Note: the PDK is modified. The flow below ran on ASAP7 with modified .lib files, in which the cells' delays, pin capacitances and power were randomly rescaled. The results are therefore not those of the original ASAP7. The other PDK files (.lef, .gds, wire RC) are unchanged.

File: config.mk
export PLATFORM = asap7
export DESIGN_NAME = micro_sequencer
export DESIGN_NICKNAME = d
export VERILOG_FILES = /design/src/rtl/micro_seq_pkg.sv /design/src/rtl/micro_stack.sv /design/src/rtl/micro_sequencer.sv
export SDC_FILE = /design/constraint.sdc
export NUM_CORES = 1
export LEC_CHECK = 0
export BUFFER_PORTS_ARGS = -buffer_cell BUFx2_ASAP7_75t_R
export CORE_ASPECT_RATIO = 1.75
export CORE_MARGIN = 1
export CORE_UTILIZATION = 39
export CORNER = TC
export DETAILED_ROUTE_END_ITERATION = 6
export RECOVER_POWER = 50
export SLEW_MARGIN = 0
export SYNTH_ARGS = -nofsm -noshare
export SYNTH_HDL_FRONTEND = slang
export SYNTH_SLANG_ARGS = --single-unit
export TC_NLDM_LIB_FILES = /design/modified/asap7sc7p5t_AO_RVT_TT_nldm_211120.lib /design/modified/asap7sc7p5t_INVBUF_RVT_TT_nldm_220122.lib /design/modified/asap7sc7p5t_OA_RVT_TT_nldm_211120.lib /design/modified/asap7sc7p5t_SIMPLE_RVT_TT_nldm_211120.lib /design/modified/asap7sc7p5t_SEQ_RVT_TT_nldm_220123.lib
export TNS_END_PERCENT = 30
File: constraint.sdc
# times in ps, capacitances in fF
create_clock -name clk -period 530 [get_ports clk]
set_input_delay 26.5 -clock clk [delete_from_list [all_inputs] [get_ports clk]]
set_output_delay 26.5 -clock clk [all_outputs]
set_load 0.5 [all_outputs]
File: src/rtl/micro_seq_pkg.sv
// Shared types for the microprogram sequencer: microword layout, op and
// condition encodings, and the NOP word that keeps the datapath idle.
package micro_seq_pkg;

  typedef enum logic [2:0] {
    OP_CONT  = 3'd0,
    OP_JMP   = 3'd1,
    OP_CJMP  = 3'd2,
    OP_CALL  = 3'd3,
    OP_RET   = 3'd4,
    OP_LDCNT = 3'd5,
    OP_LOOP  = 3'd6,
    OP_HALT  = 3'd7
  } op_e;

  typedef enum logic [1:0] {
    CS_TRUE = 2'd0,
    CS_Z    = 2'd1,
    CS_OVR  = 2'd2,
    CS_C    = 2'd3
  } csel_e;

  typedef enum logic {
    ST_IDLE = 1'b0,
    ST_RUN  = 1'b1
  } state_e;

  // Field order fixes the bit positions: fwe[31] br[30:23] cpol[22]
  // csel[21:20] op[19:17] b[16:13] a[12:9] i[8:0].
  typedef struct packed {
    logic       fwe;
    logic [7:0] br;
    logic       cpol;
    csel_e      csel;
    op_e        op;
    logic [3:0] b;
    logic [3:0] a;
    logic [8:0] i;
  } uword_t;

  localparam logic [8:0] NOP_I    = 9'h047;
  localparam uword_t     NOP_WORD = uword_t'(32'h0000_0047);

  // status is {Z, OVR, C}
  function automatic logic cond_hit(input csel_e csel, input logic cpol,
                                    input logic [2:0] status);
    logic c;
    case (csel)
      CS_TRUE: c = 1'b1;
      CS_Z:    c = status[2];
      CS_OVR:  c = status[1];
      default: c = status[0];
    endcase
    return c ^ cpol;
  endfunction

endpackage

File: src/rtl/micro_stack.sv
// Return-address LIFO. Overflowing pushes and underflowing pops are dropped
// and reported on err_o in the same cycle.
module micro_stack #(
  parameter int DEPTH = 4,
  parameter int W     = 8
) (
  input  logic         clk,
  input  logic         rst_n,
  input  logic         clear_i,
  input  logic         push_i,
  input  logic         pop_i,
  input  logic [W-1:0] data_i,
  output logic [W-1:0] top_o,
  output logic         full_o,
  output logic         empty_o,
  output logic         err_o
);

  localparam int SP_W  = $clog2(DEPTH + 1);
  localparam int IDX_W = (DEPTH > 1) ? $clog2(DEPTH) : 1;

  logic [SP_W-1:0]  sp_q;
  logic [W-1:0]     mem_q [DEPTH];
  logic [IDX_W-1:0] wr_idx;
  logic [IDX_W-1:0] top_idx;

  assign full_o  = (sp_q == SP_W'(DEPTH));
  assign empty_o = (sp_q == '0);
  assign wr_idx  = IDX_W'(sp_q);
  assign top_idx = IDX_W'(sp_q - SP_W'(1));
  assign top_o   = empty_o ? '0 : mem_q[top_idx];
  assign err_o   = (push_i & full_o) | (pop_i & empty_o);

  always_ff @(posedge clk or negedge rst_n) begin
    if (!rst_n) begin
      sp_q <= '0;
      for (int k = 0; k < DEPTH; k++) mem_q[k] <= '0;
    end else if (clear_i) begin
      sp_q <= '0;
    end else if (push_i && !full_o) begin
      mem_q[wr_idx] <= data_i;
      sp_q          <= sp_q + SP_W'(1);
    end else if (pop_i && !empty_o) begin
      sp_q <= sp_q - SP_W'(1);
    end
  end

endmodule

File: src/rtl/micro_sequencer.sv
// Microprogram sequencer feeding an Am2901-style controller: pipelined
// microword register, branch/call/return/loop sequencing and flag capture.
module micro_sequencer
  import micro_seq_pkg::*;
#(
  parameter int ADDR_W  = 8,
  parameter int STACK_D = 4
) (
  input  logic              clk,
  input  logic              rst_n,
  input  logic              start,
  input  logic              hold,
  output logic [ADDR_W-1:0] rom_addr,
  input  logic [31:0]       rom_data,
  input  logic              z,
  input  logic              ovr,
  input  logic              g_lo,
  output logic [8:0]        i,
  output logic [3:0]        a,
  output logic [3:0]        b,
  output logic              running,
  output logic              done,
  output logic              stack_err
);

  state_e            state_q, state_d;
  uword_t            pipe_q, pipe_d;
  logic [ADDR_W-1:0] upc_q, upc_d;
  logic [7:0]        cnt_q, cnt_d;
  logic [2:0]        status_q, status_d;
  logic              done_q, done_d;
  logic              err_q, err_d;

  logic [ADDR_W-1:0] nxt;
  logic [ADDR_W-1:0] br_addr;
  logic              cond;
  logic              push, pop, clear;
  logic              push_en, pop_en;
  logic [ADDR_W-1:0] stk_top;
  logic              stk_full, stk_empty, stk_err;
  uword_t            rom_word;

  assign rom_word = uword_t'(rom_data);
  assign br_addr  = ADDR_W'(pipe_q.br);
  assign cond     = cond_hit(pipe_q.csel, pipe_q.cpol, status_q);
  // Nothing moves on the stack while stalled; the word retries after hold.
  assign push_en  = push & ~hold;
  assign pop_en   = pop & ~hold;

  micro_stack #(
    .DEPTH (STACK_D),
    .W     (ADDR_W)
  ) u_stack (
    .clk     (clk),
    .rst_n   (rst_n),
    .clear_i (clear),
    .push_i  (push_en),
    .pop_i   (pop_en),
    .data_i  (upc_q),
    .top_o   (stk_top),
    .full_o  (stk_full),
    .empty_o (stk_empty),
    .err_o   (stk_err)
  );

  always_comb begin
    nxt      = upc_q;
    push     = 1'b0;
    pop      = 1'b0;
    clear    = 1'b0;
    state_d  = state_q;
    pipe_d   = pipe_q;
    upc_d    = upc_q;
    cnt_d    = cnt_q;
    status_d = status_q;
    done_d   = done_q;
    err_d    = err_q;

    if (state_q == ST_IDLE) begin
      nxt = '0;
      if (start && !hold) begin
        pipe_d  = rom_word;
        upc_d   = ADDR_W'(1);
        done_d  = 1'b0;
        err_d   = 1'b0;
        clear   = 1'b1;
        state_d = ST_RUN;
      end
    end else begin
      case (pipe_q.op)
        OP_CONT:  nxt = upc_q;
        OP_JMP:   nxt = br_addr;
        OP_CJMP:  nxt = cond ? br_addr : upc_q;
        OP_CALL: begin
          if (cond) begin
            nxt  = br_addr;
            push = 1'b1;
          end
        end
        OP_RET: begin
          if (cond) begin
            pop = 1'b1;
            nxt = stk_empty ? '0 : stk_top;
          end
        end
        OP_LDCNT: cnt_d = pipe_q.br;
        OP_LOOP: begin
          if (cnt_q != 8'd0) begin
            nxt   = br_addr;
            cnt_d = cnt_q - 8'd1;
          end
        end
        default: nxt = upc_q;
      endcase

      pipe_d = rom_word;
      upc_d  = nxt + ADDR_W'(1);
      err_d  = err_q | stk_err;
      if (pipe_q.fwe) status_d = {z, ovr, ~g_lo};
      if (pipe_q.op == OP_HALT) begin
        pipe_d  = NOP_WORD;
        state_d = ST_IDLE;
        done_d  = 1'b1;
      end
    end
  end

  always_ff @(posedge clk or negedge rst_n) begin
    if (!rst_n) begin
      state_q  <= ST_IDLE;
      pipe_q   <= NOP_WORD;
      upc_q    <= '0;
      cnt_q    <= '0;
      status_q <= '0;
      done_q   <= 1'b0;
      err_q    <= 1'b0;
    end else if (!hold) begin
      state_q  <= state_d;
      pipe_q   <= pipe_d;
      upc_q    <= upc_d;
      cnt_q    <= cnt_d;
      status_q <= status_d;
      done_q   <= done_d;
      err_q    <= err_d;
    end
  end

  assign rom_addr  = nxt;
  assign i         = hold ? NOP_I : pipe_q.i;
  assign a         = pipe_q.a;
  assign b         = pipe_q.b;
  assign running   = (state_q == ST_RUN);
  assign done      = done_q;
  assign stack_err = err_q;

endmodule

File: asap7_excerpts/config.mk
# Excerpt of asap7/config.mk
# The design's config.mk overrides what is set with ?=.
export DONT_USE_CELLS          = *x1p*_ASAP7* *xp*_ASAP7*
export DONT_USE_CELLS          += SDF* ICG*
export MIN_ROUTING_LAYER       ?= M2
export MIN_CLK_ROUTING_LAYER   ?= M4
export MAX_ROUTING_LAYER       ?= M7
File: asap7_excerpts/tech.lef
# Excerpt of asap7/lef/asap7_tech_1x_201209.lef
LAYER M2
  TYPE ROUTING ;
  DIRECTION HORIZONTAL ;
  WIDTH 0.018 ;
  PITCH 0.045 0.036 ;
END M2
LAYER M3
  TYPE ROUTING ;
  DIRECTION VERTICAL ;
  PITCH 0.036 ;
  WIDTH 0.018 ;
END M3
LAYER M4
  TYPE ROUTING ;
  DIRECTION HORIZONTAL ;
  PITCH 0.048 ;
  WIDTH 0.024 ;
END M4
LAYER M5
  TYPE ROUTING ;
  DIRECTION VERTICAL ;
  PITCH 0.048 ;
  WIDTH 0.024 ;
END M5
LAYER M6
  TYPE ROUTING ;
  DIRECTION HORIZONTAL ;
  PITCH 0.064 ;
  WIDTH 0.032 ;
END M6
LAYER M7
  TYPE ROUTING ;
  DIRECTION VERTICAL ;
  PITCH 0.064 ;
  WIDTH 0.032 ;
  TYPE ROUTING ;
  DIRECTION VERTICAL ;
END M7
# Excerpt of asap7/lef/asap7sc7p5t_28_R_1x_220121a.lef
SITE asap7sc7p5t
  CLASS CORE ;
  SIZE 0.054 BY 0.270 ;
END asap7sc7p5t
File: asap7_excerpts/setRC.tcl
# Excerpt of asap7/setRC.tcl
# Resistance in kohm and capacitance in fF, per um of wire. Final timing uses extracted values instead.
set_layer_rc -layer M2 -resistance 4.62311E-02 -capacitance 1.84542E-01
set_layer_rc -layer M3 -resistance 3.63251E-02 -capacitance 1.53955E-01
set_layer_rc -layer M4 -resistance 2.03083E-02 -capacitance 1.89434E-01
set_layer_rc -layer M5 -resistance 1.93005E-02 -capacitance 1.71593E-01
set_layer_rc -layer M6 -resistance 1.18619E-02 -capacitance 1.76146E-01
set_layer_rc -layer M7 -resistance 1.25311E-02 -capacitance 1.47030E-01
set_wire_rc -signal -resistance 3.23151E-02 -capacitance 1.73323E-01
set_wire_rc -clock -resistance 5.13971E-02 -capacitance 1.44549E-01
File: asap7_excerpts/modified/cells.lib
/* modified .lib: these are not the original PDK's values */
/* Excerpt of the modified library that the flow read. It holds, for a selection of cell families,
   the type with the most total area after synthesis (run 1). It also covers part of the worst setup
   path after layout (run 1). Delay tables are given for some arcs of that path, cut to the rows and
   columns near its slews and loads. Where several tables fit an arc's edges, the slowest sets its
   delay; tables that set no delay on this path are left out. Further tables are examples, with
   their first few index points only. Units and nominal conditions, the same in each file, are given
   once. Other cells, attributes and tables are omitted. */
/* /design/modified/asap7sc7p5t_AO_RVT_TT_nldm_211120.lib (modified) */
library (asap7sc7p5t_AO_RVT_TT_nldm_211120) {
  delay_model : table_lookup;
  capacitive_load_unit (1,ff);
  leakage_power_unit : "1pW";
  time_unit : "1ps";
  voltage_unit : "1V";
  nom_voltage : 0.7;
  lu_table_template (delay_template_7x7_x1) {
    variable_1 : input_net_transition;
    variable_2 : total_output_net_capacitance;
  }
  power_lut_template (power_template_7x7_x1) {
    variable_1 : input_transition_time;
    variable_2 : total_output_net_capacitance;
  }
  cell (AO21x1_ASAP7_75t_R) {
    area : 0.08748;
    pin (Y) {
      direction : output;
      function : "(A1 * A2) + (B)";
      timing () {
        related_pin : "B";
        timing_sense : positive_unate;
        timing_type : combinational;
        when : "(!A1 * A2)";
        cell_fall (delay_template_7x7_x1) {
          index_1 ("20, 40");
          index_2 ("0.72, 1.44");
          values ( \
            "19.9401, 22.3954", \
            "23.4428, 25.9808" \
          );
        }
      }
    }
    pin (A1) {
      direction : input;
      capacitance : 0.644989;
    }
    pin (A2) {
      direction : input;
      capacitance : 0.661223;
    }
    pin (B) {
      direction : input;
      capacitance : 0.662055;
    }
  }
  cell (AO22x1_ASAP7_75t_R) {
    area : 0.13122;
    leakage_power () {
      value : 104.191;
    }
    pin (Y) {
      direction : output;
      function : "(A1 * A2) + (B1 * B2)";
      internal_power () {
        related_pin : "B2";
        when : "(!A1 * !A2 * B1)";
        rise_power (power_template_7x7_x1) {
          index_1 ("5, 10");
          index_2 ("0.72, 1.44, 2.88");
          values ( \
            "0.0840367, 0.0874808, 0.0907403", \
            "0.0817452, 0.0848378, 0.0881701" \
          );
        }
      }
    }
    pin (A1) {
      direction : input;
      capacitance : 0.433012;
    }
    pin (A2) {
      direction : input;
      capacitance : 0.473948;
    }
    pin (B1) {
      direction : input;
      capacitance : 0.460441;
    }
    pin (B2) {
      direction : input;
      capacitance : 0.491193;
    }
  }
}
/* /design/modified/asap7sc7p5t_INVBUF_RVT_TT_nldm_220122.lib (modified) */
library (asap7sc7p5t_INVBUF_RVT_TT_nldm_211120) {
  lu_table_template (delay_template_7x7_x1) {
    variable_1 : input_net_transition;
    variable_2 : total_output_net_capacitance;
  }
  cell (BUFx2_ASAP7_75t_R) {
    area : 0.0729;
    leakage_power () {
      value : 80.4913;
    }
    pin (Y) {
      direction : output;
      function : "A";
      timing () {
        related_pin : "A";
        timing_sense : positive_unate;
        timing_type : combinational;
        cell_rise (delay_template_7x7_x1) {
          index_1 ("20, 40, 80");
          index_2 ("1.44, 2.88");
          values ( \
            "16.2116, 18.6259", \
            "20.1692, 22.6592", \
            "25.5321, 28.0962" \
          );
        }
      }
    }
    pin (A) {
      direction : input;
      capacitance : 0.577021;
    }
  }
  cell (INVx1_ASAP7_75t_R) {
    area : 0.04374;
    leakage_power () {
      value : 33.7648;
    }
    pin (Y) {
      direction : output;
      function : "!A";
    }
    pin (A) {
      direction : input;
      capacitance : 0.68812;
    }
  }
  cell (INVx3_ASAP7_75t_R) {
    area : 0.0729;
    pin (Y) {
      direction : output;
      function : "!A";
      timing () {
        related_pin : "A";
        timing_sense : negative_unate;
        timing_type : combinational;
        cell_fall (delay_template_7x7_x1) {
          index_1 ("80, 160, 320");
          index_2 ("1.44, 2.88");
          values ( \
            "16.893, 22.9498", \
            "21.6638, 29.9135", \
            "26.9225, 38.185" \
          );
        }
      }
    }
    pin (A) {
      direction : input;
      capacitance : 1.96121;
    }
  }
}
/* /design/modified/asap7sc7p5t_OA_RVT_TT_nldm_211120.lib (modified) */
library (asap7sc7p5t_OA_RVT_TT_nldm_211120) {
  lu_table_template (delay_template_7x7_x1) {
    variable_1 : input_net_transition;
    variable_2 : total_output_net_capacitance;
  }
  cell (OA211x2_ASAP7_75t_R) {
    area : 0.11664;
    pin (Y) {
      direction : output;
      function : "(A1 * B * C) + (A2 * B * C)";
      timing () {
        related_pin : "C";
        timing_sense : positive_unate;
        timing_type : combinational;
        when : "(A1 * A2 * B)";
        cell_fall (delay_template_7x7_x1) {
          index_1 ("5, 10, 20");
          index_2 ("1.44, 2.88, 5.76");
          values ( \
            "42.9267, 47.6304, 55.1182", \
            "44.8316, 49.5626, 57.0331", \
            "48.8406, 53.5666, 61.0024" \
          );
        }
      }
    }
    pin (A1) {
      direction : input;
      capacitance : 0.488092;
    }
    pin (A2) {
      direction : input;
      capacitance : 0.516908;
    }
    pin (B) {
      direction : input;
      capacitance : 0.393812;
    }
    pin (C) {
      direction : input;
      capacitance : 0.404454;
    }
  }
  cell (OA21x2_ASAP7_75t_R) {
    area : 0.10206;
    leakage_power () {
      value : 120.919;
    }
    pin (Y) {
      direction : output;
      function : "(A1 * B) + (A2 * B)";
    }
    pin (A1) {
      direction : input;
      capacitance : 0.554684;
    }
    pin (A2) {
      direction : input;
      capacitance : 0.584891;
    }
    pin (B) {
      direction : input;
      capacitance : 0.572654;
    }
  }
}
/* /design/modified/asap7sc7p5t_SIMPLE_RVT_TT_nldm_211120.lib (modified) */
library (asap7sc7p5t_SIMPLE_RVT_TT_nldm_211120) {
  lu_table_template (delay_template_7x7_x1) {
    variable_1 : input_net_transition;
    variable_2 : total_output_net_capacitance;
  }
  power_lut_template (power_template_7x7_x1) {
    variable_1 : input_transition_time;
    variable_2 : total_output_net_capacitance;
  }
  cell (AND2x2_ASAP7_75t_R) {
    area : 0.08748;
    leakage_power () {
      value : 145.292;
    }
    pin (Y) {
      direction : output;
      function : "(A * B)";
      timing () {
        related_pin : "A";
        timing_sense : positive_unate;
        timing_type : combinational;
        cell_rise (delay_template_7x7_x1) {
          index_1 ("5, 10, 20");
          index_2 ("1.44, 2.88, 5.76");
          values ( \
            "22.1724, 26.261, 33.3645", \
            "23.5545, 27.6308, 34.7616", \
            "26.1887, 30.2579, 37.3706" \
          );
        }
      }
    }
    pin (A) {
      direction : input;
      capacitance : 0.599324;
    }
    pin (B) {
      direction : input;
      capacitance : 0.652639;
    }
  }
  cell (NAND2x1_ASAP7_75t_R) {
    area : 0.08748;
    leakage_power () {
      value : 93.0602;
    }
    pin (Y) {
      direction : output;
      function : "(!A) + (!B)";
      timing () {
        related_pin : "A";
        timing_sense : negative_unate;
        timing_type : combinational;
        cell_rise (delay_template_7x7_x1) {
          index_1 ("5, 10, 20");
          index_2 ("0.72, 1.44, 2.88");
          values ( \
            "8.40545, 10.8065, 15.4895", \
            "9.79493, 12.2747, 16.9421", \
            "12.7581, 15.1911, 19.9164" \
          );
        }
      }
      internal_power () {
        related_pin : "B";
        rise_power (power_template_7x7_x1) {
          index_1 ("5, 10, 20");
          index_2 ("0.72, 1.44");
          values ( \
            "0.151238, 0.157254", \
            "0.145288, 0.150002", \
            "0.139402, 0.142989" \
          );
        }
      }
    }
    pin (A) {
      direction : input;
      capacitance : 1.15851;
    }
    pin (B) {
      direction : input;
      capacitance : 1.15869;
    }
  }
  cell (NOR2x1_ASAP7_75t_R) {
    area : 0.08748;
    leakage_power () {
      value : 48.4171;
    }
    pin (Y) {
      direction : output;
      function : "(!A * !B)";
      timing () {
        related_pin : "B";
        timing_sense : negative_unate;
        timing_type : combinational;
        cell_rise (delay_template_7x7_x1) {
          index_1 ("20, 40");
          index_2 ("0.72, 1.44, 2.88");
          values ( \
            "10.8046, 13.9262, 19.0282", \
            "13.7945, 17.9642, 24.5173" \
          );
        }
      }
    }
    pin (A) {
      direction : input;
      capacitance : 0.831129;
    }
    pin (B) {
      direction : input;
      capacitance : 0.844259;
    }
  }
  cell (OR3x1_ASAP7_75t_R) {
    area : 0.08748;
    leakage_power () {
      value : 79.0292;
    }
    pin (Y) {
      direction : output;
      function : "(A) + (B) + (C)";
      timing () {
        related_pin : "A";
        timing_sense : positive_unate;
        timing_type : combinational;
        cell_fall (delay_template_7x7_x1) {
          index_1 ("10, 20, 40");
          index_2 ("1.44, 2.88");
          values ( \
            "27.647, 33.0351", \
            "30.251, 35.6326", \
            "35.3045, 40.7442" \
          );
        }
      }
    }
    pin (A) {
      direction : input;
      capacitance : 0.556018;
    }
    pin (B) {
      direction : input;
      capacitance : 0.519878;
    }
    pin (C) {
      direction : input;
      capacitance : 0.520147;
    }
  }
  cell (TIEHIx1_ASAP7_75t_R) {
    area : 0.04374;
    leakage_power () {
      value : 0.47349;
    }
    pin (H) {
      direction : output;
      function : "1";
    }
  }
  cell (XNOR2x2_ASAP7_75t_R) {
    area : 0.16038;
    leakage_power () {
      value : 186.864;
    }
    pin (Y) {
      direction : output;
      function : "(A * B) + (!A * !B)";
      timing () {
        related_pin : "A";
        timing_sense : positive_unate;
        timing_type : combinational;
        when : "B";
        cell_rise (delay_template_7x7_x1) {
          index_1 ("5, 10, 20");
          index_2 ("1.44, 2.88, 5.76");
          values ( \
            "16.9815, 19.8474, 24.769", \
            "17.8769, 20.7424, 25.665", \
            "19.6202, 22.4762, 27.3805" \
          );
        }
      }
    }
    pin (A) {
      direction : input;
      capacitance : 0.865663;
    }
    pin (B) {
      direction : input;
      capacitance : 0.83691;
    }
  }
}
/* /design/modified/asap7sc7p5t_SEQ_RVT_TT_nldm_220123.lib (modified) */
library (asap7sc7p5t_SEQ_RVT_TT_nldm_220123) {
  lu_table_template (delay_template_7x7) {
    variable_1 : input_net_transition;
    variable_2 : total_output_net_capacitance;
  }
  power_lut_template (passive_power_template_7x1) {
    variable_1 : input_transition_time;
  }
  cell (DFFASRHQNx1_ASAP7_75t_R) {
    area : 0.37908;
    leakage_power () {
      value : 225.073;
    }
    pin (QN) {
      direction : output;
      function : "IQN";
      timing () {
        related_pin : "CLK";
        timing_sense : non_unate;
        timing_type : rising_edge;
        cell_rise (delay_template_7x7) {
          index_1 ("20, 40");
          index_2 ("2.88, 5.76, 11.52");
          values ( \
            "95.3277, 114.508, 147.555", \
            "102.908, 122.094, 155.108" \
          );
        }
      }
    }
    pin (CLK) {
      direction : input;
      capacitance : 0.536963;
      internal_power () {
        when : "(!D * !RESETN * !SETN * !QN)";
        rise_power (passive_power_template_7x1) {
          index_1 ("5, 10, 20");
          values ( \
            "0.272354, 0.26939, 0.264413" \
          );
        }
      }
    }
    pin (D) {
      direction : input;
      capacitance : 0.651548;
    }
    pin (RESETN) {
      direction : input;
      capacitance : 0.858156;
    }
    pin (SETN) {
      direction : input;
      capacitance : 1.25216;
    }
    ff (IQN,IQNN) {
      clear : "!SETN";
      clocked_on : "CLK";
      next_state : "!D";
      preset : "!RESETN";
    }
  }
}
The following results are with the modified .lib, not the original.
# --- Use of the excerpt's cells after synthesis (run 1) ---
synth_cells_by_type:
  columns: ["lib_cell", "count", "total_area_um2"]
  rows:
  - ["DFFASRHQNx1", 89, 33.738]
  - ["NAND2x1", 49, 4.287]
  - ["AO22x1", 30, 3.937]
  - ["OA21x2", 35, 3.572]
  - ["BUFx2", 42, 3.062]
  - ["AND2x2", 33, 2.887]
  - ["INVx1", 63, 2.756]
  - ["OA211x2", 19, 2.216]
  - ["AO21x1", 20, 1.750]
  - ["OR3x1", 20, 1.750]
  - ["NOR2x1", 17, 1.487]
  - ["XNOR2x2", 3, 0.481]
  - ["INVx3", 1, 0.073]
  - ["TIEHIx1", 1, 0.044]
  - ["other types (22)", 104, 12.291]
  - ["total", 526, 74.329]

# --- Worst setup path after layout (run 1), arc by arc ---
# Extracted parasitics: loads include the wires, and delays are computed at the effective capacitance, not at the whole load.
layout_path_start:
  kind: "reg-to-output"
  launch_clock_arrival_ps: 47.1
layout_arcs:
  columns: ["lib_cell", "pins", "edge_in_out", "input_wire_delay_ps", "in_slew_ps", "fanout", "load_fF", "cell_delay_ps"]
  rows:
  - ["DFFASRHQNx1", "CLK->QN", "rise->rise", 0.0, 21.0, 5, 5.16, 110.7]
  - ["INVx3", "A->Y", "rise->fall", 0.5, 82.0, 3, 2.60, 21.7]
  - ["OR3x1", "A->Y", "fall->fall", 0.3, 26.3, 3, 2.34, 35.1]
  - ["OA211x2", "B->Y", "fall->fall", 0.2, 21.6, 7, 5.16, 57.7]
  - ["OR4x2", "B->Y", "fall->fall", 0.4, 33.6, 6, 5.20, 54.4]
  - ["AO21x1", "B->Y", "fall->fall", 0.8, 29.7, 1, 0.55, 21.0]
  - ["OA211x2", "C->Y", "fall->fall", 0.1, 7.3, 6, 5.34, 54.5]
  - ["NOR2x1", "B->Y", "fall->rise", 0.8, 34.5, 1, 1.44, 16.8]
  - ["BUFx2", "A->Y", "rise->rise", 0.3, 20.6, 1, 0.65, 15.0]
layout_capture:
  arrival_time_ps: 437.3
  required_time_ps: 503.5
  setup_slack_ps: 66.2

The following results are with the modified .lib, not the original.
==> results of run 1 <==
[worst register-to-register path: stages, from the launching register on]
cell and delay, ps:
DFFASRHQNx1_ASAP7_75t_R 111, INVx3_ASAP7_75t_R 22, OR3x1_ASAP7_75t_R 35, OA211x2_ASAP7_75t_R 58, OR4x2_ASAP7_75t_R 55, AO21x1_ASAP7_75t_R 22
OA211x2_ASAP7_75t_R 55, OR4x1_ASAP7_75t_R 43, XNOR2x1_ASAP7_75t_R 19, OAI22x1_ASAP7_75t_R 16
[final timing paths]
| path | start | to | slack (ps) | cells past startpoint |
|---|---|---|---|---|
| min in group asynchronous | rst_n | pipe_q[6] | 11 | 5 |
| max | pipe_q[20] | rom_addr[2] | 66 | 8 |
| min reg2reg | u_stack.mem_q[26] | u_stack.mem_q[26] | 74 | 1 |
| max in group asynchronous | rst_n | status_q[2] | 430 | 5 |
| max reg2reg | pipe_q[20] | upc_q[7] | 67 | 9 |
| min | start | done | 1 | 4 |
[cell usage after synthesis (4+ instances only)]
| cell type | count |
|---|---|
| AO32x1_ASAP7_75t_R | 5 |
| OAI22x1_ASAP7_75t_R | 10 |
| AO22x1_ASAP7_75t_R | 30 |
| DFFASRHQNx1_ASAP7_75t_R | 89 |
| AND4x1_ASAP7_75t_R | 4 |
| AOI21x1_ASAP7_75t_R | 21 |
| BUFx2_ASAP7_75t_R | 42 |
| OA211x2_ASAP7_75t_R | 19 |
| OR4x2_ASAP7_75t_R | 5 |
| OAI21x1_ASAP7_75t_R | 7 |
| OA21x2_ASAP7_75t_R | 35 |
| OR4x1_ASAP7_75t_R | 9 |
| NAND2x1_ASAP7_75t_R | 49 |
| OR3x1_ASAP7_75t_R | 20 |
| NOR2x1_ASAP7_75t_R | 17 |
| AND2x2_ASAP7_75t_R | 33 |
| AOI22x1_ASAP7_75t_R | 5 |
| INVx1_ASAP7_75t_R | 63 |
| AND3x1_ASAP7_75t_R | 18 |
| AO21x1_ASAP7_75t_R | 20 |
[per-layer routing]
layer / routed length (um) / vias to the layer above / share of wire
M1: - / 2115 / -
M5: 50 / 0 / 0.029
M2: 541 / 3215 / 0.32
M4: 102 / 47 / 0.060
M3: 1000 / 271 / 0.59
M6: 0 / 0 / 0
M7: 0 / - / 0
[cells by family after synthesis]
family / after synthesis / share of synthesized area
other: 1 / 0.000588
flip-flops: 89 / 0.454
XOR/XNOR: 5 / 0.0112
buffers and inverters: 109 / 0.0840
AO/OA/AOI/OAI: 158 / 0.249
AND/OR/NAND/NOR: 164 / 0.201
[cell type report]
cell class | count | area share
tap | 134 | 0.0427
sequential | 89 | 0.369
clock buffer | 12 | 0.0139
inverter | 65 | 0.0316
tie | 89 | 0.0426
timing repair buffer | 150 | 0.122
clock inverter | 4 | 0.00335
multi-input combinational | 327 | 0.375
[through the flow]
stage          power, mW  hold WS [ps]  cell area [um2]  cells   util
2_1_floorplan      0.689         -9.77             78.2    614      -
3_3_place_gp       0.753          37.6             84.6    781  0.451
3_5_place_dp       0.756          38.9             84.6    781  0.451
4_1_cts            0.880         0.164             91.4    869  0.487
5_1_grt            0.910        0.0791             91.4    870  0.488
6_report           0.878          1.39             91.4    870  0.488
[power by group]
part / switching (mW) / internal [mW]
logic: 0.231 / 0.176
clock network: 0.0762 / 0.0415
registers: 0.0674 / 0.286
[registers in the layout (all words and copies together), names as in the netlist]
register / count
cnt_q: 8
stack_err: 1
u_stack.mem_q: 32
upc_q: 8
br_addr: 8
a: 4
running: 1
u_stack.sp_q: 3
status_q: 3
done: 1
b: 4
pipe_q: 16
[what timing repair did]
action                                  in CTS  in global routing
hold buffers                                72                  1
hold endpoints to repair                    64                  1
setup buffers                                0                  0
endpoints found under the setup margin       0                  0
==> summary by stage, run 1 <==
Routing
In the routed layout, each cell is associated on average with a via count of 6.49. The total length of routed wires is 1700 um. The pre-antenna-repair detailed-routing pass consisted of 3 iterations. In the routed design, unresolved DRC markers number 0. Dividing the detail-routed wire length by the instance count gives 1.95 um.

Detailed routing inserted a total of 5648 vias. The remaining number of nets flagged by the antenna check after routing is 0. The first routing iteration left 100 violations.

Job
The tool flagged a number of max-cap violations equal to 0.

Cells and area
At the end of the flow, the number of nets in the layout was 770. In the final layout, the multi-input gates occupy 34.3 um2. Counting the fill cells in the layout gives 997. The flip-flop and latch area is 33.7 um2. Leaving out fill and tap cells, the most frequent cell in the layout is BUFx2_ASAP7_75t_R.

From synthesis to final layout, the design area changed by 23.0%. The fraction of layout instances using a drive strength above 1 is 0.371. The top cell types in the final layout, fill and taps aside, are 140 x BUFx2_ASAP7_75t_R, 89 x DFFASRHQNx1_ASAP7_75t_R, 89 x TIEHIx1_ASAP7_75t_R. The total inserted antenna cells is 0.

Floorplan
The die span in x is 12.4 um. The total I/O pin count is 67. The initial utilization of the core area, before any placement, comes to 0.396. The floorplan step defined a die boundary enclosing 252 um2. After floorplanning, the core was divided into 67 placement rows. The die boundary height is 20.3 um.

The floorplan core area is 188 um2.

Global route
In the global route stage, M4 resource usage came out at 0.0218. For this run, the total global-route usage over all layers was measured as 0.0844. The layer flagged by global routing as most heavily used is M3. The pin count of the biggest net entering global routing is 58. In the global route stage, M3 resource usage came out at 0.203. The first global-routing pass estimated 2700 um of wire. The overall overflow remaining after global route is 0. The number of global-route vias before repair is 5494. The M2 track demand over resource in global routing is 0.155.

STA
The final setup violation count is 0. The post-route worst setup slack is 66.2 ps. The final period utilization is 0.875. The maximum clock skew at final layout is 3.83 ps. The worst pin sits at a relative slew slack of 0.287. The worst-margin pin slew is 228 ps.

For the finished layout, the period the worst path requires is 464 ps. In the final timing run, aggregate negative setup slack is 0 ps. The number of max-slew violations in the final report is 0.

The maximum operating frequency is 2.16 GHz. Setup repair after global routing left no endpoint under its margin. The count of endpoints failing hold in the final timing report is 0.

Synth
The proportion of netlist area held by the largest area contributor is 0.454. The synthesized netlist contains 36 unique library cells. For this run, the register share of the synthesized area comes to 0.454. The number of cells produced by synthesis is 526. In the synthesized netlist the async set-or-reset flop fraction comes to 1.00. For this run, the number of Yosys warnings is 1. Synthesis inferred 89 register bits. Yosys attributes the largest share of cell area to DFFASRHQNx1_ASAP7_75t_R 45%, NAND2x1_ASAP7_75t_R 5.8%, AO22x1_ASAP7_75t_R 5.3%, OA21x2_ASAP7_75t_R 4.8%, BUFx2_ASAP7_75t_R 4.1%. The average cell area after synthesis is 0.141 um2. For this run, the leading register cell type out of synthesis is DFFASRHQNx1_ASAP7_75t_R. In this run the cell area of the synthesized design comes to 74.3 um2. The biggest area consumer among synthesized cells is DFFASRHQNx1_ASAP7_75t_R.

Setup path
Among the stages of the critical path, the cell type that occurs most often is OA211x2_ASAP7_75t_R. The arrival time of data at the critical path endpoint is 437 ps. At the worst endpoint, the required time is 503 ps. Among cell families on the critical path, the largest total delay comes from compound AO/OA/AOI/OAI gates. The worst setup path is launched from a register.

The maximum fanout along the worst path is 7. The signal on the critical path passes through INVx3 -> OR3x1 -> OA211x2 -> OR4x2 -> AO21x1 -> OA211x2 -> NOR2x1 -> BUFx2. STA classifies the critical path endpoint as an output port. Together, buffers and inverters on the worst path number 2.

On the critical path, the stage with the largest delay is an instance of DFFASRHQNx1_ASAP7_75t_R. The critical path class is register to output port. The maximum single-stage delay on the critical path is 111 ps.

Power and ir drop
The worst-case IR drop observed on VDD is 0.00247 V. The analysis attributes to cell leakage a power of 48.4 nW. In this run the power density over the cells is 9600 mW/mm2.

Clock network
The clock tree synthesis step divided the H-tree into 3 levels. Clock tree synthesis inserted a total of 9 buffers. TritonCTS built the clock tree. The buffer type at the clock tree root is BUFx4_ASAP7_75t_R. The clock network latency to the later pin of the worst-skew pair is 49 ps. The total number of clock tree sinks is 89. After clock tree synthesis, the clock-pin slew on the worst setup and hold paths is 21 ps.

The maximum clock path buffer count is 2. The total of cells resized after clock tree synthesis is 0.

Place
Routability-driven placement finished with a final weighted congestion of 0.575. Detailed placement finished with a half-perimeter wire length of 1260 um. Port buffering added 66 buffers. OpenSTA, run right after detailed placement, puts the worst setup slack at 74.1 ps.

Hold path
The worst min-delay path class is input pin to register.

Outcome
The run finished with clean final reports.
Note: power is estimated with default switching activity, not from simulation.
==> inputs of run 2 (changes only) <==
--- a/config.mk
+++ b/config.mk
@@ -7,11 +7,9 @@
 export LEC_CHECK = 0
 export BUFFER_PORTS_ARGS = -buffer_cell BUFx2_ASAP7_75t_R
 export CORE_ASPECT_RATIO = 1.75
-export CORE_MARGIN = 1
 export CORE_UTILIZATION = 39
 export CORNER = TC
 export DETAILED_ROUTE_END_ITERATION = 6
-export RECOVER_POWER = 50
 export SLEW_MARGIN = 0
 export SYNTH_ARGS = -nofsm -noshare
 export SYNTH_HDL_FRONTEND = slang
The following results are with the modified .lib, not the original.
==> summary by stage, run 2 (synthesized netlist as in run 1, its figures left out) <==
Routing
The total length of routed wires is 1700 um (unchanged). The remaining number of nets flagged by the antenna check after routing is 0 (unchanged). The detailed-route wire length per cell came to 1.95 um (unchanged).

The mean number of vias per cell is 6.49 (unchanged). The via total after detailed routing is 5648 (unchanged). The DRC marker count from the first detailed-route iteration is 100 (unchanged). The post-route DRC violation count is 0 (unchanged). The iteration count of the initial detailed-routing pass is 3 (unchanged).

STA
The number of max-slew violations in the final report is 0 (unchanged). The count of endpoints failing hold in the final timing report came to 0 (unchanged). The minimum period implied by the final worst setup slack is 464 ps (unchanged). The worst-margin pin slew is 228 ps (unchanged). Setup repair after global routing left no endpoint under its margin.

The aggregate negative setup slack is 0 ps (unchanged). The final period utilization is 0.875 (unchanged). The final setup violation count is 0 (unchanged). The maximum operating frequency is 2.16 GHz (unchanged).

The remaining max-slew budget at the tightest pin came to 0.287 (unchanged). The maximum clock skew at final layout came to 3.83 ps (unchanged).

Power and ir drop
The power density relative to cell area is 9600 mW/mm2 (about the same). The relative contribution of combinational cells to total power is 0.463 (about the same). The share of total power in sequential cells is 0.403 (about the same). The standby leakage power is 48.4 nW (about the same). The overall power of the completed layout was 0.878 mW (about the same). The worst IR drop on VDD is 0.00247 V (about the same).

The portion of total power attributed to the clock network is 0.134 (about the same). The switching part of the total power is 0.426 (about the same). The total internal power is 0.504 mW (about the same). The net load switching power came to 0.374 mW (about the same).

Hold path
The worst hold path stage count came to 4 (unchanged). The worst min-delay path class is input pin to register. In this run the most critical hold path is launched from start.

Global route
The pin count of the biggest net entering global routing was 58 (unchanged). The overall routing resource usage is 0.0844 (unchanged). The M4 demand-to-capacity share in global routing is 0.0218 (unchanged). The wire length of the first global-routing pass was 2700 um (unchanged).

The most utilized layer in the global route result is M3. The global-route track usage on M3 was 0.203 (unchanged). The M2 track demand over resource in global routing came to 0.155 (unchanged). The number of global-route vias before repair came to 5494 (unchanged).

The overall overflow remaining after global route is 0 (unchanged).

Clock network
The total clock buffers created by CTS is 9 (unchanged). The number of buffers inserted to repair setup after CTS is 0 (unchanged). The number of H-tree branching levels is 3 (unchanged). The maximum clock path buffer count was 2 (unchanged).

The total number of clock tree sinks is 89 (unchanged). The clock network latency to the later pin of the worst-skew pair is 49 ps (about the same). The TritonCTS clock tree is done. The register clock-pin slew on the reported worst setup and hold paths is 21 ps (about the same).

The buffer type at the clock tree root is BUFx4_ASAP7_75t_R.

Setup path
The start of the worst register-to-register path is pipe_q[20]. The number of cells on the worst reg-to-reg path is 9 (unchanged). The required time at the worst-slack endpoint is 503 ps (about the same). The worst setup path is of the register to output port kind. The arrival time of data at the critical path endpoint is 437 ps (about the same). The worst setup path is captured at an output port. The worst setup path is launched from a register. The worst setup path startpoint is pipe_q[20]. The maximum fanout along the worst path is 7 (unchanged).

Floorplan
The total die area was 252 um2 (unchanged). The placement row count came to 67 (unchanged). The floorplan core area is 188 um2 (unchanged). The initial standard-cell utilization of the core is 0.396 (unchanged). The die boundary height came to 20.3 um (unchanged). The die span in x is 12.4 um (unchanged). The total I/O pin count is 67 (unchanged).

Cells and area
The area overhead of the layout relative to synthesis is 23.0% (about the same). The number of nets at the end of the flow was 770 (unchanged). The most common library cell in the layout ignoring fill and taps is BUFx2_ASAP7_75t_R. The fraction of layout instances using a drive strength above 1 was 0.371 (unchanged).

In the layout the commonest cells are 139 x BUFx2_ASAP7_75t_R, 89 x DFFASRHQNx1_ASAP7_75t_R, 89 x TIEHIx1_ASAP7_75t_R. The flip-flop count of the largest register, all copies and words added is 32 (unchanged). The total inserted antenna cells was 0 (unchanged). The largest registers in the layout are u_stack.mem_q x32, pipe_q x16.

Counting flops per register, the top entry is u_stack.mem_q.

Job
The count of max-cap constraint violations was 0 (unchanged).

Place
The half-perimeter wire length of the detailed placement result is 1260 um (unchanged). The final weighted congestion in routability-driven placement is 0.575 (unchanged). The number of I/O port buffers is 66 (unchanged).

Outcome
The run finished with clean final reports.
run 2: cell types whose count changed in the layout (fill, tap and decap cells not counted):
cell / previous run / this run
BUFx2_ASAP7_75t_R: 140 / 139
BUFx3_ASAP7_75t_R: 9 / 10
run 2: timing repair:
action	4_1_cts	5_1_grt
hold endpoints to repair	64	1
gates resized for setup	0	0
hold buffers	72	1
run 2: area by class of cell:
type                    count  area (um2)
fillers                   998        96.1
flip-flops and latches     89        33.7
multi-input cells         327        34.3
clock inverters             4       0.306
repair buffers            150        11.2
inverters                  65        2.89
well taps                 134        3.91
tie cells                  89        3.89
clock buffers              12        1.27
run 2: final timing paths:
path	end	slack, ps
max	rom_addr[2]	66
min	done	1
max reg2reg	upc_q[7]	67
min reg2reg	u_stack.mem_q[26]	74
max in group asynchronous	status_q[2]	455
min in group asynchronous	pipe_q[6]	11
run 2: layer usage:
metal	routed length [um]	vias to the layer above	part of all wire
M5	50	0	0.029
M6	0	0	0
M3	1000	271	0.59
M4	102	47	0.060
M2	541	3215	0.32
M1	-	2115	-
M7	0	-	0
run 2: worst max-delay path: stages, from the launching register on:
cell	delay, ps
DFFASRHQNx1_ASAP7_75t_R	111
INVx3_ASAP7_75t_R	22
OR3x1_ASAP7_75t_R	35
OA211x2_ASAP7_75t_R	58
OR4x2_ASAP7_75t_R	54
AO21x1_ASAP7_75t_R	21
OA211x2_ASAP7_75t_R	55
NOR2x1_ASAP7_75t_R	17
BUFx2_ASAP7_75t_R	15
run 2: through the flow:
step | worst slack, ps | utilization | instances | hold WS (ps) | area [um2]
final | 66.2 | 0.488 | 870 | 1.39 | 91.5
after global routing | 57.5 | 0.488 | 870 | 0.0791 | 91.5
after CTS | 66.8 | 0.487 | 869 | 0.164 | 91.4
after detailed placement | 74.1 | 0.451 | 781 | 38.9 | 84.6
after global placement | 81.4 | 0.451 | 781 | 37.6 | 84.6
after floorplan | 77.7 | - | 614 | -9.77 | 78.2
run 2: power groups by stage:
stage / logic (mW) / registers [mW] / clock network, mW
final: 0.407 / 0.354 / 0.118
after global routing: 0.428 / 0.358 / 0.124
after CTS: 0.407 / 0.354 / 0.118
after detailed placement: 0.397 / 0.359 / 0
after global placement: 0.395 / 0.358 / 0
after floorplan: 0.348 / 0.341 / 0
==> inputs of run 3 (changes only) <==
--- a/config.mk
+++ b/config.mk
@@ -6,10 +6,13 @@
 export NUM_CORES = 1
 export LEC_CHECK = 0
 export BUFFER_PORTS_ARGS = -buffer_cell BUFx2_ASAP7_75t_R
+export CELL_PAD_IN_SITES_DETAIL_PLACEMENT = 1
+export CELL_PAD_IN_SITES_GLOBAL_PLACEMENT = 1
 export CORE_ASPECT_RATIO = 1.75
-export CORE_UTILIZATION = 39
+export CORE_UTILIZATION = 48
 export CORNER = TC
 export DETAILED_ROUTE_END_ITERATION = 6
+export PLACE_DENSITY_LB_ADDON = 0.1
 export SLEW_MARGIN = 0
 export SYNTH_ARGS = -nofsm -noshare
 export SYNTH_HDL_FRONTEND = slang
==> constraint.sdc (replaced) <==
# times in ps, capacitances in fF
create_clock -name clk -period 530 [get_ports clk]
set_input_delay 159 -clock clk [delete_from_list [all_inputs] [get_ports clk]]
set_output_delay 159 -clock clk [all_outputs]
set_load 0.5 [all_outputs]
The following results are with the modified .lib, not the original.
==> summary by stage, run 3 (synthesized netlist as in run 1, its figures left out) <==
STA
The maximum clock skew at final layout is 4.00 ps (+0.169 ps). The post-route worst setup slack was -13.4 ps (-79.6 ps). Setup repair after global routing could not meet its margin everywhere. The worst-margin pin slew is 234 ps (+5.75 ps). The minimum period implied by the final worst setup slack is 543 ps (+79.6 ps).

The final period utilization came to 1.03 (+0.150). The number of max-slew violations in the final report came to 0 (unchanged). The smallest hold slack is 72.6 ps (+71.2 ps). The remaining max-slew budget at the tightest pin is 0.269 (-0.0180). The count of endpoints failing hold in the final timing report is 0 (unchanged).

The final setup violation count is 8 (+8). The maximum operating frequency came to 1.84 GHz (-15%). The aggregate negative setup slack is -79.0 ps (-79.0 ps).

Cells and area
More flip-flops sit in one register than any other, and that register is u_stack.mem_q. The area overhead of the layout relative to synthesis is 18.8%. The flip-flop count of the largest register, all copies and words added came to 32 (unchanged). The fraction of layout instances using a drive strength above 1 is 0.328 (-0.0434).

In the layout the commonest cells are 89 x DFFASRHQNx1_ASAP7_75t_R, 89 x TIEHIx1_ASAP7_75t_R, 64 x BUFx2_ASAP7_75t_R. In the final layout, the registers with the most flip-flops are u_stack.mem_q x32, pipe_q x16. The final standard cell count with taps included and fillers excluded is 807 (-7.2%).

The total inserted antenna cells is 0 (unchanged). The number of nets at the end of the flow is 723 (-6.1%). The post-route cell area is 88.3 um2 (-3.4%).

Place
The final weighted congestion in routability-driven placement is 0.559 (-2.6%). The half-perimeter wire length of the detailed placement result is 1310 um (+3.9%). The number of I/O port buffers was 66 (unchanged). The number of placed instances with taps included is 780 (-0.13%). The placed cell area is 85.4 um2 (+1.0%).

Outcome
The checks that failed: negative setup slack. The flow ran to the end, but the final reports show violations.

Global route
The overall overflow remaining after global route was 0 (unchanged). The wire length of the first global-routing pass is 2690 um (-0.15%). The number of global-route vias before repair was 5418 (-1.4%).

The pin count of the biggest net entering global routing came to 48 (-17%). The overall routing resource usage was 0.0980 (+0.0137).

Floorplan
The initial standard-cell utilization of the core is 0.491 (+0.0948). The placement row count came to 60 (-10%). The die span in x is 11.4 um (-8.3%).

The total I/O pin count is 67 (unchanged). The total die area was 211 um2 (-16%). The floorplan core area came to 151 um2 (-19%). The die boundary height is 18.5 um (-8.9%).

Routing
The iteration count of the initial detailed-routing pass came to 3 (unchanged). The DRC marker count from the first detailed-route iteration is 108 (+8.0%). The mean number of vias per cell is 6.64 (+2.3%).

The total length of routed wires came to 1690 um (-0.53%). The post-route DRC violation count came to 0 (unchanged). The remaining number of nets flagged by the antenna check after routing is 0 (unchanged).

The M2 wire length is 526 um (-2.8%). The total length of routed M3 wires is 996 um (-0.70%). The detailed-route wire length per cell is 2.09 um (+7.2%). The via total after detailed routing is 5359 (-5.1%). The routed length on M4 is 97 um (-4.9%).

Clock network
The clock network latency to the later pin of the worst-skew pair was 49 ps (about the same). The number of buffers added to fix hold violations after cts is 0 (-100%). The buffer type at the clock tree root is BUFx4_ASAP7_75t_R.

The register clock-pin slew on the reported worst setup and hold paths is 20 ps (about the same). The TritonCTS clock tree is done. The maximum clock path buffer count is 2 (unchanged).

The total clock buffers created by CTS is 9 (unchanged). The total number of clock tree sinks was 89 (unchanged). The number of H-tree branching levels is 3 (unchanged).

Power and ir drop
The total internal power came to 0.523 mW (+3.8%). The portion of total power attributed to the clock network came to 0.116 (-0.018). The power density relative to cell area is 10200 mW/mm2 (+6.5%). The net load switching power is 0.380 mW (+1.6%). The relative contribution of combinational cells to total power is 0.502 (+0.039).

The switching part of the total power is 0.421 (-0.00521). The standby leakage power came to 48.3 nW (-0.33%). The worst IR drop on VDD is 0.00307 V (+24%). The share of total power in sequential cells is 0.381 (-0.022).

Setup path
The endpoint class of the critical path is an output port. The maximum fanout along the worst path is 4 (-3). The arrival time of data at the critical path endpoint is 384 ps (-53 ps). STA classifies the critical path startpoint as a register. The slowest stage of the critical path belongs to the cell DFFASRHQNx1_ASAP7_75t_R. The cell repeated most along the worst path is BUFx3_ASAP7_75t_R. The required time at the worst-slack endpoint is 371 ps (-132 ps). The signal on the critical path passes through INVx1 -> AOI21x1 -> OA211x2 -> OR4x2 -> BUFx3 -> OR2x4 -> AND3x4 -> NOR2x1 -> BUFx3. The maximum single-stage delay on the critical path is 91 ps (-20 ps). The critical path class is register to output port.

The gate family responsible for the most delay along the worst path is simple AND/OR/NAND/NOR gates. The number of buffer and inverter instances along the worst setup path was 3 (+1).

Hold path
The worst min-delay path class is register to register.

Job
The count of max-cap constraint violations is 0 (unchanged).
[run 3: cell count changes in the layout (fill, tap and decap cells not counted), sizes merged]
cell,before,now
BUF,162,113
[run 3: cell type report]
type | count | area [um2]
Clock buffer | 10 | 0.991
Clock inverter | 4 | 0.262
Fill cell | 1158 | 63.0
Inverter | 65 | 2.89
Multi-Input combinational cell | 327 | 34.7
Sequential cell | 89 | 33.7
Tap cell | 120 | 3.50
Tie cell | 89 | 3.89
Timing Repair Buffer | 103 | 8.38
[run 3: layer usage]
metal / global-route usage / vias up / share of wire
M1: - / 2018 / -
M2: 0.176 / 3057 / 0.31
M3: 0.241 / 224 / 0.59
M4: 0.0222 / 60 / 0.057
M5: 0.0321 / 0 / 0.040
M6: 0 / 0 / 0
M7: 0 / - / 0
[run 3: worst reg2reg max path, stage delays in order (launching register included)]
cell	delay, ps
DFFASRHQNx1_ASAP7_75t_R	91
INVx1_ASAP7_75t_R	29
AOI21x1_ASAP7_75t_R	17
OA211x2_ASAP7_75t_R	49
BUFx6f_ASAP7_75t_R	18
OA31x2_ASAP7_75t_R	29
OR3x1_ASAP7_75t_R	26
OA211x2_ASAP7_75t_R	48
BUFx3_ASAP7_75t_R	20
OR4x1_ASAP7_75t_R	38
XNOR2x1_ASAP7_75t_R	20
OAI22x1_ASAP7_75t_R	18
[run 3: worst paths after layout]
| check | from | to | slack (ps) | cells past startpoint |
|---|---|---|---|---|
| worst max register to register | pipe_q[21] | upc_q[7] | 98 | 11 |
| worst min-delay path | u_stack.mem_q[31] | u_stack.mem_q[31] | 73 | 1 |
| worst max-delay path | pipe_q[21] | rom_addr[5] | -13 | 9 |
| worst min register to register | u_stack.mem_q[31] | u_stack.mem_q[31] | 73 | 1 |
| max in group asynchronous | rst_n | pipe_q[0] | 281 | 1 |
| min in group asynchronous | rst_n | br_addr[4] | 112 | 1 |
[run 3: power groups by stage]
| stage | sequential [mW] | combinational (mW) | clock (mW) |
|---|---|---|---|
| floorplan | 0.341 | 0.348 | 0 |
| global placement | 0.349 | 0.416 | 0 |
| global route | 0.348 | 0.475 | 0.111 |
| CTS | 0.345 | 0.440 | 0.106 |
| finish | 0.344 | 0.454 | 0.105 |
| detailed placement | 0.350 | 0.422 | 0 |
[run 3: repair_timing]
item                       in CTS  in global routing
gates resized for setup         7                  2
setup buffers                   7                  6
setup endpoints to repair       8                  8
pin swaps                      10                  5
[run 3: stage by stage]
step	utilization	worst slack (ps)	total power, mW
after global routing	0.584	-26.1	0.935
after global placement	0.564	23.5	0.765
after detailed placement	0.564	17.2	0.772
after CTS	0.579	-20.7	0.891
final	0.584	-13.4	0.903
after floorplan	-	17.8	0.689
